### src/rtl/store_writer.sv
// Store writer: buffers byte/half/word store requests in a small FIFO and
// drains each one to the RAM/UART port one byte per granted cycle.
module store_writer #(
  parameter int FIFO_DEPTH = 4
) (
  input  logic        clk,
  input  logic        rst,
  input  logic        rdy,

  input  logic        ena_from_lsb,
  input  logic [31:0] addr_from_lsb,
  input  logic [31:0] data_from_lsb,
  input  logic [2:0]  size_from_lsb,
  output logic        full_to_lsb,
  output logic        done_to_lsb,

  output logic        req_to_arb,
  input  logic        grant_from_arb,

  input  logic        uart_full_from_ram,
  output logic        wr_flag_to_ram,
  output logic [31:0] addr_to_ram,
  output logic [7:0]  data_o_to_ram
);

  localparam int PTR_W = (FIFO_DEPTH > 1) ? $clog2(FIFO_DEPTH) : 1;
  localparam int CNT_W = $clog2(FIFO_DEPTH + 1);
  localparam logic [PTR_W-1:0] LAST_PTR = PTR_W'(FIFO_DEPTH - 1);
  localparam logic [CNT_W-1:0] FULL_CNT = CNT_W'(FIFO_DEPTH);

  localparam logic [0:0] ST_IDLE  = 1'b0;
  localparam logic [0:0] ST_WRITE = 1'b1;

  // Request FIFO storage; the size is kept as the index of the last byte.
  logic [31:0]      r_addr_mem [FIFO_DEPTH];
  logic [31:0]      r_data_mem [FIFO_DEPTH];
  logic [1:0]       r_last_mem [FIFO_DEPTH];
  logic [PTR_W-1:0] r_wptr;
  logic [PTR_W-1:0] r_rptr;
  logic [CNT_W-1:0] r_count;

  // Store currently being drained.
  logic [0:0]       r_state;
  logic [31:0]      r_base;
  logic [31:0]      r_data;
  logic [1:0]       r_last;
  logic [1:0]       r_k;

  logic             r_wr_flag;
  logic [31:0]      r_addr_out;
  logic [7:0]       r_data_out;
  logic             r_done;

  logic             w_full;
  logic             w_empty;
  logic             w_push;
  logic             w_pop;
  logic             w_load;
  logic             w_issue;
  logic             w_last_byte;
  logic [1:0]       w_push_last;
  logic [7:0]       w_byte;

  function automatic logic [PTR_W-1:0] ptr_inc(input logic [PTR_W-1:0] p);
    return (p == LAST_PTR) ? '0 : p + PTR_W'(1);
  endfunction

  assign w_full  = (r_count == FULL_CNT);
  assign w_empty = (r_count == '0);

  // Every state change, including FIFO push, is gated by the global ready.
  assign w_push      = rdy & ena_from_lsb & ~w_full;
  assign w_load      = rdy & (r_state == ST_IDLE) & grant_from_arb & ~w_empty;
  assign w_issue     = rdy & (r_state == ST_WRITE) & grant_from_arb & ~uart_full_from_ram;
  assign w_last_byte = w_issue & (r_k == r_last);
  assign w_pop       = w_last_byte;

  // Sizes other than 1 and 2 are handled as full words.
  assign w_push_last = (size_from_lsb == 3'd1) ? 2'd0 :
                       (size_from_lsb == 3'd2) ? 2'd1 : 2'd3;

  // NOTE: every variable assigned in always_comb gets a default first, so no latch can be inferred.
  always_comb begin
    w_byte = r_data[7:0];
    case (r_k)
      2'd1:    w_byte = r_data[15:8];
      2'd2:    w_byte = r_data[23:16];
      2'd3:    w_byte = r_data[31:24];
      default: w_byte = r_data[7:0];
    endcase
  end

  // NOTE: storage arrays are not reset; the pointers and count alone decide which entries are valid.
  always_ff @(posedge clk) begin
    if (w_push) begin
      r_addr_mem[r_wptr] <= addr_from_lsb;
      r_data_mem[r_wptr] <= data_from_lsb;
      r_last_mem[r_wptr] <= w_push_last;
    end
  end

  // NOTE: sequential state uses non-blocking assignments so all registers update from pre-edge values.
  always_ff @(posedge clk) begin
    if (rst) begin
      r_wptr  <= '0;
      r_rptr  <= '0;
      r_count <= '0;
    end else if (rdy) begin
      if (w_push) r_wptr <= ptr_inc(r_wptr);
      if (w_pop)  r_rptr <= ptr_inc(r_rptr);
      case ({w_push, w_pop})
        2'b10:   r_count <= r_count + CNT_W'(1);
        2'b01:   r_count <= r_count - CNT_W'(1);
        default: r_count <= r_count;
      endcase
    end
  end

  always_ff @(posedge clk) begin
    if (rst) begin
      r_state    <= ST_IDLE;
      r_base     <= '0;
      r_data     <= '0;
      r_last     <= '0;
      r_k        <= '0;
      r_wr_flag  <= 1'b0;
      r_addr_out <= '0;
      r_data_out <= '0;
      r_done     <= 1'b0;
    end else if (rdy) begin
      // Non-issuing cycles present an idle bus and no completion.
      r_wr_flag  <= 1'b0;
      r_addr_out <= '0;
      r_data_out <= '0;
      r_done     <= 1'b0;
      case (r_state)
        ST_IDLE: begin
          if (w_load) begin
            r_base  <= r_addr_mem[r_rptr];
            r_data  <= r_data_mem[r_rptr];
            r_last  <= r_last_mem[r_rptr];
            r_k     <= '0;
            r_state <= ST_WRITE;
          end
        end
        ST_WRITE: begin
          if (w_issue) begin
            r_wr_flag  <= 1'b1;
            r_addr_out <= r_base + {30'd0, r_k};
            r_data_out <= w_byte;
            if (w_last_byte) begin
              r_done  <= 1'b1;
              r_k     <= '0;
              r_state <= ST_IDLE;
            end else begin
              r_k <= r_k + 2'd1;
            end
          end
        end
        default: r_state <= ST_IDLE;
      endcase
    end
  end

  assign full_to_lsb    = w_full;
  assign req_to_arb     = (r_state == ST_WRITE) | ~w_empty;
  assign done_to_lsb    = r_done;
  assign wr_flag_to_ram = r_wr_flag;
  assign addr_to_ram    = r_addr_out;
  assign data_o_to_ram  = r_data_out;

endmodule

### config.mk
export PLATFORM = ihp-sg13g2
export DESIGN_NAME = store_writer
export DESIGN_NICKNAME = d
export VERILOG_FILES = /design/src/rtl/store_writer.sv
export SDC_FILE = /design/constraint.sdc
export NUM_CORES = 1
export LEC_CHECK = 0
export ABC_CLOCK_PERIOD_IN_PS = 4050
export BUFFER_PORTS_ARGS = -buffer_cell sg13g2_buf_2
export CAP_MARGIN = 15
export CORE_ASPECT_RATIO = 0.75
export CORE_UTILIZATION = 55
export CTS_CLUSTER_SIZE = 4
export DETAILED_ROUTE_END_ITERATION = 8
export PLACE_DENSITY = 0.76
export SKIP_LAST_GASP = 1
export SLEW_MARGIN = 10
export SYNTH_ARGS = -nofsm -noshare
export SYNTH_HDL_FRONTEND = slang
export SYNTH_SLANG_ARGS = --single-unit
### constraint.sdc
create_clock -name clk -period 4.05 [get_ports clk]
set_clock_uncertainty 0.2 [all_clocks]
set_input_delay 0.2025 -clock clk [delete_from_list [all_inputs] [get_ports clk]]
set_output_delay 0.2025 -clock clk [all_outputs]
set_load 0.02 [all_outputs]
== After elaboration in Yosys (flattened, before gate mapping) ==
Memory sizes are Yosys's and may differ from the RTL's. A register that Yosys moved wholly into a read port is not among the register bits.
Index checks and enable logic that the tools add are counted.

* Add/subtract/negate cells: 6
* Multiply operators: 0
* Div/mod/pow operators: 0
* Order comparisons: 0
* Eq/ne operators: 13
* Shift-type cells: 0
* Muxes and demuxes: 25
* Bitwise operators: 14
* Reductions and logical operators: 7

{| class="wikitable"
|+ Operator list
! operator !! count
|-
| 32-bit 2-to-1 mux || 2
|-
| 32-bit by 2-bit adder with 32-bit output || 1
|-
| 8-bit case mux with 3 select lines || 1
|-
| 8-bit 2-to-1 mux || 2
|-
| 2-bit 2-to-1 mux || 7
|-
| 2-bit == test, second input constant || 5
|-
| 1-bit 2-to-1 mux || 10
|-
| 1-bit AND || 9
|-
| 2-bit by 1-bit adder with 2-bit output, second input constant || 3
|-
| 3-bit case mux with 2 select lines || 1
|-
| 2-bit AND reduction || 3
|-
| 3-bit AND reduction || 2
|-
| 2-bit by 1-bit == test with 1-bit output, second input constant || 2
|-
| 1-bit inverter || 4
|-
| 2-bit case mux with 2 select lines || 1
|-
| 3-bit by 1-bit adder with 3-bit output, second input constant || 1
|-
| 3-bit by 1-bit == test with 1-bit output, second input constant || 1
|-
| 3-bit by 2-bit == test with 1-bit output, second input constant || 1
|-
| 3-bit == test, second input constant || 1
|-
| 3-bit logical NOT || 1
|-
| 3-bit by 1-bit subtractor with 3-bit output, second input constant || 1
|-
| 2-bit == test || 1
|-
| 2-bit by 1-bit != test with 1-bit output, second input constant || 1
|-
| 2-bit != test, second input constant || 1
|-
| 3 further kinds || 3
|}

* Register bits: 52
* Latch bits: 0
* RAM bits: 264
* Bits in read-only memories: 0
* Input bits: 73
* Output and inout port bits: 44
* Word-level logic and storage cells: 77
* Memories kept: 3

{| class="wikitable"
|+ Memories
! memory !! depth !! bits a word !! read ports !! clocked after Yosys merged registers in !! wr ports !! line !! source
|-
| r_addr_mem || 4 || 32 || 1 || 1 || 1 || 35 || <nowiki>logic [31:0] r_addr_mem [FIFO_DEPTH];</nowiki>
|-
| r_data_mem || 4 || 32 || 1 || 1 || 1 || 36 || <nowiki>logic [31:0] r_data_mem [FIFO_DEPTH];</nowiki>
|-
| r_last_mem || 4 || 2 || 1 || 1 || 1 || 37 || <nowiki>logic [1:0] r_last_mem [FIFO_DEPTH];</nowiki>
|}

== Logic depth before layout (Yosys ltp) ==
Gate-level depths: netlist (run 1).

* Word-level depth: 7
* Depth in mapped cells: 10
* Depth with buffers taken out: 5

== Least setup slack after synthesis (run 1) ==
Ideal clock, no wire load.

* Path kind: input to register
* Start point: in rdy
* End point: mem r_addr_mem[0][15]
* Library setup time: 0.122 ns
* Data arrival time: 1.041 ns
* Required time: 3.728 ns
* Slack: 2.687 ns
* Stages on the path: 9
* Path buffers: 5
* Cells stage by stage: buf_8 -> nand2_1 -> a21o_1 -> buf_2 -> nor3_2 -> buf_2 -> buf_8 -> buf_8 -> mux2_1

* Cells in the longest elaborated chain, start to end: 4

{| class="wikitable"
|+ Ends and longest elaborated chain
! item !! line !! source
|-
| start: declaration || 8 || <nowiki>input logic rdy,</nowiki>
|-
| 1-bit AND (2 in a row) || 72 || <nowiki>assign w_push = rdy & ena_from_lsb & ~w_full;</nowiki>
|-
| 1-bit 2-to-1 mux || 95 || <nowiki>if (w_push) begin</nowiki>
|-
| 1-bit 2-to-1 mux (implied by the code) || 96 || <nowiki>r_addr_mem[r_wptr] <= addr_from_lsb;</nowiki>
|-
| end: declaration || 35 ||
|}

No other way between the ends.

== Final worst setup path (run 1) ==
* Start point: in rdy
* End point: mem r_addr_mem[2][13]

Same word-level chain as after synthesis.

==> metrics.cfg, run 1 <==
[clock_tree]
max-clock-path-buffers=3
cts_sinks=382
clockRootBuffer=buf_8
cts_resized=0
numCtsBuffers=113
h-tree-depth=4
clk_pin_slew_ns=0.02
cts_setup_buffers=0
tritoncts=built
clk_latency_ns=0.40

[synthesis]
ys_ff_latch=382
seq_area_frac_synth_pct=59.4
syn_area_per_cell_um2=24.6
yosys_warnings=1
postSynthCellCount=1280
syn_area_um2=31500
ys_types=35

[floorplan]
n_tap_cell=0
die-height_um=242
initial_utilization_pct=56.0
fp.dieW_um=311
dieArea_um2=75500
ios=117
core_um2=56300
num_rows=54

[setup_path]
path_class=input port to register
critPathArrivalTime_ns=2.65
worstSetupEndpointType=register
crit_fanout=7
critical_path.startpoint_type=input port
required_ns=4.13

[power]
irDropWorstVdd_uv=6250
p_total_mw=12.2
leakagePower_nw=1300
power_density_nw_per_um2=296

[grt]
grt_pass1_wl_um=90300
gr-usage-all-layers_pct=10.2
grt_overflow_total=0
antenna_found_initial=0
grt_pass1_vias=12500
grt_max_degree=17

[placed_design]
dp_hpwl_um=42300
placed_area_um2=35000
gp_congestion=0.484
place_ws_ns=1.86
port-buffer-count=116
dp_cells=1788

[flow_run]
drv_cap=0

[detailed_routing]
avgRoutedWirePerCell_um=29.5
remaining_drc_errors=0
first_pass_iters=5
vias_per_cell=5.70
dr_total_vias=11300
drt_iter0_drc=442
antenna_left=0
wirelength_um=58400

[status]
violations=max-fanout violations
status=complete, but fails checks

[timing]
max-slew-margin-rel_pct=74.8
setup_tns_ns=0
setup_slack_ns=1.48
max_clock_freq_mhz=389
drv_slew=0
hold_viol=0
rsz0062_at_grt=no
finalSetupViolCount=0
drv_fanout=1
period_minus_slack_ns=2.57
finalCritPeriodShare_pct=63.4
worstMarginPinSlew_ns=0.633

[cells_and_area]
design_area_um2=41400
syn_to_final_growth_pct=31.2
diodes=0
layout.cells.non_filler=1977
mostFrequentLayoutCells=dfrbpq_1 (382), tiehi (382), mux2_1 (258), nand2_1 (177), buf_2 (118)
drive_above_1_share_pct=12.1
layout.nets=2051

[hold_path]
min_path_type=register to register

## stage by stage
stage | util (%) | hold WS, ns
global placement | 62.2 | 0.0708
finish | 73.4 | 0.0823
global route | 73.4 | 0.104
floorplan | - | 0.0622
CTS | 73.4 | 0.0838
detailed placement | 62.2 | 0.0765
## worst max-delay path: stages
cell and delay [ns]:
dlygate4sd3_1 0.35, buf_2 0.10, nand2_1 0.08, dlygate4sd3_1 0.41
a21oi_2 0.13, nand3_1 0.51, buf_1 0.26, buf_1 0.19
buf_1 0.23, mux2_1 0.18
## cells by family (layout without fill, tap and decap cells)
group,Yosys count,in the layout,synth area share [%]
DFF,382,382,59.4
muxes,332,332,23.8
and+or+nand+nor,280,280,7.25
AOI/OAI and AO/OA,130,130,3.86
buffers and inverters,114,430,3.84
xor gates and xnor gates,41,41,1.89
other,1,382,0.0230
## synth_stat cells (all sizes together)
library cell | number | share of area, %
dfrbpq | 382 | 59
mux2 | 258 | 15
nand2 | 178 | 4.1
buf | 102 | 3.6
a21oi | 75 | 2.2
mux4 | 74 | 8.9
o21ai | 40 | 1.2
nor2 | 34 | 0.81
xnor2 | 34 | 1.6
nor3 | 15 | 0.48
nor4 | 14 | 0.52
a22oi | 12 | 0.41
inv | 12 | 0.21
nand3 | 9 | 0.26
and3 | 7 | 0.28
xor2 | 7 | 0.32
nand4 | 6 | 0.21
nand2b | 4 | 0.12
a21o | 3 | 0.12
and4 | 3 | 0.14
nand3b | 3 | 0.12
nor2b | 3 | 0.086
and2 | 2 | 0.058
or2 | 1 | 0.029
or3 | 1 | 0.040
tiehi | 1 | 0.023
## what timing repair did
item / in CTS / in global routing
endpoints found under the setup margin: 0 / 0
hold buffers: 75 / 0
hold endpoints to repair: 285 / 0
## registers in the layout, summed over array words and instances (netlist names)
name / count
r_last_mem: 8
wr_flag_to_ram: 1
r_addr_mem: 128
addr_to_ram: 32
r_count: 3
r_last: 2
r_k: 2
data_o_to_ram: 8
r_wptr: 2
r_state: 1
r_rptr: 2
r_data_mem: 128
done_to_lsb: 1
r_data: 32
r_base: 32
## routing by layer
layer	GRT usage, %	wire, µm
Metal5	0	0
Metal4	0.0172	543
Metal3	17.3	27600
Metal2	23.9	30300
## worst paths after layout
| kind | end | slack (ns) | startpoint | cells after the start |
|---|---|---|---|---|
| setup / recovery | r_addr_mem[2][13] | 1.48 | rdy | 10 |
| hold / removal | r_last_mem[3][0] | 0.08 | r_last_mem[3][0] | 2 |
| setup reg to reg | r_addr_mem[2][13] | 1.88 | r_count[0] | 7 |
| hold reg to reg | r_last_mem[3][0] | 0.08 | r_last_mem[3][0] | 2 |
## power by group
part / switching [mW] / total [mW] / internal, mW
Clock: 1.48 / 5.49 / 4.01
Combinational: 0.266 / 0.707 / 0.441
Sequential: 0.209 / 6.05 / 5.84
Total: 1.95 / 12.2 / 10.3
## area by class of cell
type | count | area, µm²
clock inverter | 1 | 7.26
tie | 382 | 2770
timing repair buffer | 304 | 3100
multi-input combinational | 783 | 11600
inverter | 12 | 65.3
clock buffer | 113 | 5100
sequential | 382 | 18700
fill | 2161 | 15000
(Power assumes the default switching activity.)
==> run 2: changes to the inputs <==
ABC_CLOCK_PERIOD_IN_PS = 2550   (was 4050)
clock period = 2.55 ns   (was 4.05 ns; I/O delays follow)
==> run 2 against run 1 <==
Net effect: the flow still finishes with violations (max-fanout violations); worst setup slack worse by 0.97 ns; critical path depth down 4; register-to-register slack worse by 1.4 ns; utilization increased by 0.27 points; sequential share of layout area decreased by 0.17 points; combinational power rose by 60%; sequential power is 59% higher; count of clock-buffer cells in the layout unchanged; final area is 0.37% higher; global-route usage about the same; routed wire length decreased by 0.55%; first-iteration DRC count increased by 16%; largest power group unchanged.
==> metrics.cfg, run 2 (synthesis gave the netlist of run 1 again) <==
[status]
status=complete, but fails checks
violations=max-fanout violations

[detailed_routing]
wl_metal2_um=30200  ; -0.20%
avgRoutedWirePerCell_um=29.1  ; -1.3%
metal3WireLength_um=27300  ; -1.1%
metal4_length_um=571  ; +5.2%
drt_iter0_drc=514  ; +16%
first_pass_iters=5  ; unchanged
remaining_drc_errors=0  ; unchanged
top_layer_used=Metal4
antenna_left=0  ; unchanged
dr_total_vias=11300  ; +0.062%
wirelength_um=58100  ; -0.55%
vias_per_cell=5.66  ; -0.69%

[floorplan]
initial_utilization_pct=56.0  ; unchanged
core_um2=56300  ; unchanged
n_tap_cell=0  ; unchanged
num_rows=54  ; unchanged
ios=117  ; unchanged
fp.dieW_um=311  ; unchanged
die-height_um=242  ; unchanged
dieArea_um2=75500  ; unchanged

[timing]
setup_tns_ns=0  ; unchanged
period_minus_slack_ns=2.04
rsz0062_at_grt=no
hold_viol=0  ; unchanged
finalSetupViolCount=0  ; unchanged
drv_slew=0  ; unchanged
drv_fanout=1  ; unchanged
worstMarginPinSlew_ns=0.585  ; -0.0476 ns
max_clock_freq_mhz=490
max-slew-margin-rel_pct=76.7  ; +1.9 points
finalCritPeriodShare_pct=80.1

[power]
power_density_nw_per_um2=468  ; +58%
leakagePower_nw=1300  ; -0.50%
irDropWorstVdd_uv=15200  ; +140%
p_total_mw=19.4  ; +59%

[clock_tree]
h-tree-depth=4  ; unchanged
cts_sinks=382  ; unchanged
max-clock-path-buffers=3  ; unchanged
clk_pin_slew_ns=0.02  ; about the same
cts_resized=0  ; unchanged
clk_latency_ns=0.40  ; about the same
tritoncts=built
numCtsBuffers=113  ; unchanged
clockRootBuffer=buf_8

[grt]
grt_max_degree=17  ; unchanged
antenna_found_initial=0  ; unchanged
gr-usage-all-layers_pct=10.1  ; -0.035 points
grt_pass1_wl_um=89900  ; -0.37%
grt_pass1_vias=12600  ; +0.48%
grt_overflow_total=0  ; unchanged

[setup_path]
r2r-end=r_data_mem[1][9]
r2r_slack_ns=0.51  ; -1.37 ns
crit_buf_inv=2  ; -4
crit_fanout=8  ; +1
crit_slowest_cell=nand3b_1
critPathMaxStageDelay_ns=0.52  ; about the same
worstSetupEndpointType=register
critical_path.startpoint_type=register
critPathArrivalTime_ns=2.12  ; -0.53 ns
path_class=register to register
cp_common_cell=buf_1
reg2reg_from=r_count[0]
path_cells=nor2_2 -> a21oi_2 -> nand3b_1 -> buf_1 -> buf_1 -> mux2_1
r2r_cells=6  ; -1
crit_family=simple AND/OR/NAND/NOR gates
required_ns=2.63  ; -1.50 ns

[cells_and_area]
mostFrequentLayoutCells=dfrbpq_1 (382), tiehi (382), mux2_1 (258), nand2_1 (177), buf_2 (131)
final_util_pct=73.7  ; +0.27 points
syn_to_final_growth_pct=31.7
layout.nets=2066  ; +0.73%
drive_above_1_share_pct=12.8  ; +0.71 points
diodes=0  ; unchanged
reg.largest.list=r_addr_mem x128, r_data_mem x128

[placed_design]
dp_hpwl_um=42200  ; -0.11%
port-buffer-count=116  ; unchanged
gp_congestion=0.484  ; about the same

[flow_run]
drv_cap=0  ; unchanged

[hold_path]
min_path_cells=2  ; unchanged
hold_start=addr_to_ram[27]
min_path_type=register to register
min_to=addr_to_ram[27]

run 2: cell count changes in the layout (fill, tap and decap cells not counted):
cell	previous run	this run
buf_1	111	110
buf_4	0	3
buf_2	118	131
run 2: cell type report:
| cell class | count | area [µm²] |
|---|---|---|
| clock buffer | 113 | 5100 |
| clock inverter | 1 | 7.26 |
| fill | 2138 | 14800 |
| inverter | 12 | 65.3 |
| multi-input combinational | 783 | 11600 |
| sequential | 382 | 18700 |
| tie | 382 | 2770 |
| timing repair buffer | 319 | 3260 |
run 2: routing by layer:
| metal | vias to the layer above | track usage, % |
|---|---|---|
| Metal5 | - | 0 |
| Metal3 | 109 | 17.3 |
| Metal1 | 5997 | - |
| Metal2 | 5164 | 23.8 |
| Metal4 | 0 | 0 |
run 2: worst register-to-register path: cells and delay by family, from the launching register on:
family,cells,stage delay (ns)
buffers and inverters,2,0.51
AND/OR/NAND/NOR,2,0.62
AO/OA/AOI/OAI,1,0.15
multiplexers,1,0.19
flip-flops,1,0.24
run 2: worst max-delay path by stage:
stage / start / endpoint / slack, ns / cells after the start
after floorplan: r_k[0] / r_count[2] / 1.19 / 6
after global placement: rdy / r_data_mem[1][9] / 0.55 / 7
after detailed placement: r_count[0] / r_data_mem[1][9] / 0.51 / 6
after CTS: r_count[0] / r_data_mem[1][12] / 0.49 / 6
after global routing: r_count[0] / r_data_mem[1][9] / 0.37 / 6
final: r_count[0] / r_data_mem[1][9] / 0.51 / 6
run 2: where the power goes:
| part | total (mW) | switching [mW] | internal [mW] |
|---|---|---|---|
| clock | 8.70 | 2.33 | 6.37 |
| sequential | 9.60 | 0.326 | 9.27 |
| combinational | 1.13 | 0.431 | 0.703 |
| total | 19.4 | 3.09 | 16.4 |
run 2: metrics by stage:
step           std cells  setup slack, ns  area (µm²)  hold WS (ns)
6_report            1992            0.508       41500        0.0798
5_1_grt             1992            0.368       41500        0.0673
4_1_cts             1992            0.487       41500        0.0665
3_5_place_dp        1803            0.513       35200        0.0764
3_3_place_gp        1803            0.551       35200        0.0730
2_1_floorplan       1661             1.19       34300        0.0566
run 2: repair_timing:
item                                    CTS  global route
endpoints found under the setup margin    0             0
hold endpoints to repair                298             0
hold buffers                             75             0
setup buffers                             0             0
==> run 3: changes to the inputs <==
ABC_CLOCK_PERIOD_IN_PS = 1900   (was 2550)
clock period = 1.9 ns   (was 2.55 ns; I/O delays follow)
==> run 3 against run 2 <==
Net effect: the flow still finishes with violations (max-fanout violations); final area up 0.42%; utilization up 0.31 points; via count up 0.42%; flip-flop and latch count unchanged; routed wire length up 1.4%; critical path type unchanged; critical endpoint is now r_rptr[0]; largest power group unchanged.
==> metrics.cfg, run 3 (synthesis gave the netlist of run 1 again) <==
[status]
status=complete, but fails checks
violations=max-fanout violations

[setup_path]
worstSetupEndpointType=register
critPathLaunch=r_state
reg2reg_from=r_state
r2r_slack_ns=0.18  ; -0.33 ns
critical_path.startpoint_type=register
r2r_cells=5  ; -1
critPathArrivalTime_ns=1.80  ; -0.32 ns
r2r-end=r_rptr[0]
path_class=register to register
critPathCapture=r_rptr[0]
crit_fanout=7  ; -1
required_ns=1.98  ; -0.65 ns

[floorplan]
die-height_um=242  ; unchanged
num_rows=54  ; unchanged
ios=117  ; unchanged
core_um2=56300  ; unchanged
fp.dieW_um=311  ; unchanged
dieArea_um2=75500  ; unchanged
initial_utilization_pct=56.0  ; unchanged
n_tap_cell=0  ; unchanged

[cells_and_area]
drive_above_1_share_pct=14.1  ; +1.3 points
mostFrequentLayoutCells=dfrbpq_1 (382), tiehi (382), mux2_1 (258), nand2_1 (177), buf_2 (151)
diodes=0  ; unchanged
fillCellCount=2146  ; +0.37%
reg.largest.list=r_addr_mem x128, r_data_mem x128
layout.nets=2069  ; +0.15%
syn_to_final_growth_pct=32.2

[clock_tree]
cts_resized=0  ; unchanged
numCtsBuffers=113  ; unchanged
clockRootBuffer=buf_8
tritoncts=built
max-clock-path-buffers=3  ; unchanged
cts_sinks=382  ; unchanged
clk_pin_slew_ns=0.02  ; about the same
clk_latency_ns=0.40  ; about the same
h-tree-depth=4  ; unchanged

[placed_design]
dp_hpwl_um=42900  ; +1.6%
gp_congestion=0.488  ; +0.95%
port-buffer-count=116  ; unchanged

[grt]
grt_max_degree=17  ; unchanged
grt_pass1_vias=12500  ; -0.87%
antenna_found_initial=0  ; unchanged
gr-usage-all-layers_pct=10.2  ; +0.052 points
grt_overflow_total=0  ; unchanged
grt_pass1_wl_um=90200  ; +0.27%

[timing]
drv_slew=0  ; unchanged
setup_tns_ns=0  ; unchanged
finalCritPeriodShare_pct=90.8  ; +11 points
hold_viol=0  ; unchanged
drv_fanout=1  ; unchanged
finalSetupViolCount=0  ; unchanged
period_minus_slack_ns=1.72  ; -0.318 ns
max_clock_freq_mhz=580  ; +18%
worstMarginPinSlew_ns=0.473  ; -0.112 ns
rsz0062_at_grt=no
max-slew-margin-rel_pct=81.1  ; +4.5 points
whs_ns=0.0697  ; -0.0100 ns

[detailed_routing]
vias_per_cell=5.67  ; +0.27%
drt_iter0_drc=471  ; -8.4%
first_pass_iters=5  ; unchanged
avgRoutedWirePerCell_um=29.5  ; +1.2%
dr_total_vias=11300  ; +0.42%
antenna_left=0  ; unchanged
wirelength_um=58900  ; +1.4%
remaining_drc_errors=0  ; unchanged

[power]
power_density_nw_per_um2=626  ; +34%
irDropWorstVdd_uv=10400  ; -32%
leakagePower_nw=1290  ; -0.67%

[hold_path]
min_path_cells=3  ; +1
min_path_type=input port to register

[flow_run]
drv_cap=0  ; unchanged

-- run 3: cell count changes in the layout (fill, tap and decap cells not counted) --
| cell | change |
|---|---|
| buf_2 | +20 |
| buf_1 | -25 |
| buf_8 | +6 |
| buf_4 | +1 |
| dlygate4sd3_1 | +1 |
-- run 3: critical path, stage by stage, from the launching register on --
cell,delay (ns)
dfrbpq_1,0.22
nand2b_1,0.15
nor4_2,0.37
dlygate4sd3_1,0.51
xnor2_1,0.10
nor2_1,0.05
-- run 3: stage by stage --
stage	total power, mW	cell area, µm²	setup WS [ns]	util (%)	std cells
after global placement	14.3	35300	0.202	62.7	1805
after CTS	26.1	41700	0.143	74.0	1995
after detailed placement	14.4	35300	0.166	62.7	1805
after floorplan	13.9	34300	0.542	-	1661
after global routing	26.7	41700	0.0366	74.0	1995
final	26.1	41700	0.176	74.0	1995
-- run 3: report_power, final --
part           internal (mW)  total, mW  switching, mW
Clock                   8.56       11.7           3.12
Sequential              12.4       12.9          0.438
Combinational          0.955       1.54          0.585
Total                   22.0       26.1           4.14
-- run 3: per-layer routing --
layer | global-route usage, % | routed length [µm] | up-vias
Metal1 | - | - | 6012
Metal2 | 24.1 | 30900 | 5157
Metal3 | 17.2 | 27200 | 146
Metal4 | 0.0859 | 812 | 2
Metal5 | 0 | 5 | -
-- run 3: worst min path at each step --
stage	start	end
detailed placement	r_last_mem[1][0]	r_last_mem[1][0]
floorplan	addr_from_lsb[25]	r_addr_mem[0][25]
finish	addr_from_lsb[19]	r_addr_mem[0][19]
CTS	addr_from_lsb[20]	r_addr_mem[3][20]
global route	addr_from_lsb[19]	r_addr_mem[3][19]
global placement	r_last_mem[1][0]	r_last_mem[1][0]
-- run 3: layout make-up --
| type | count | area [µm²] | area share (%) |
|---|---|---|---|
| clock buffer | 113 | 5100 | 12.2 |
| clock inverter | 1 | 7.26 | 0.0174 |
| inverter | 12 | 65.3 | 0.157 |
| multi-input combinational | 783 | 11600 | 27.8 |
| sequential | 382 | 18700 | 44.9 |
| tie | 382 | 2770 | 6.65 |
| timing repair buffer | 322 | 3430 | 8.22 |
-- run 3: what timing repair did --
action                    4_1_cts  5_1_grt
setup buffers                   0        0
hold buffers                   76        0
hold endpoints to repair      308        0
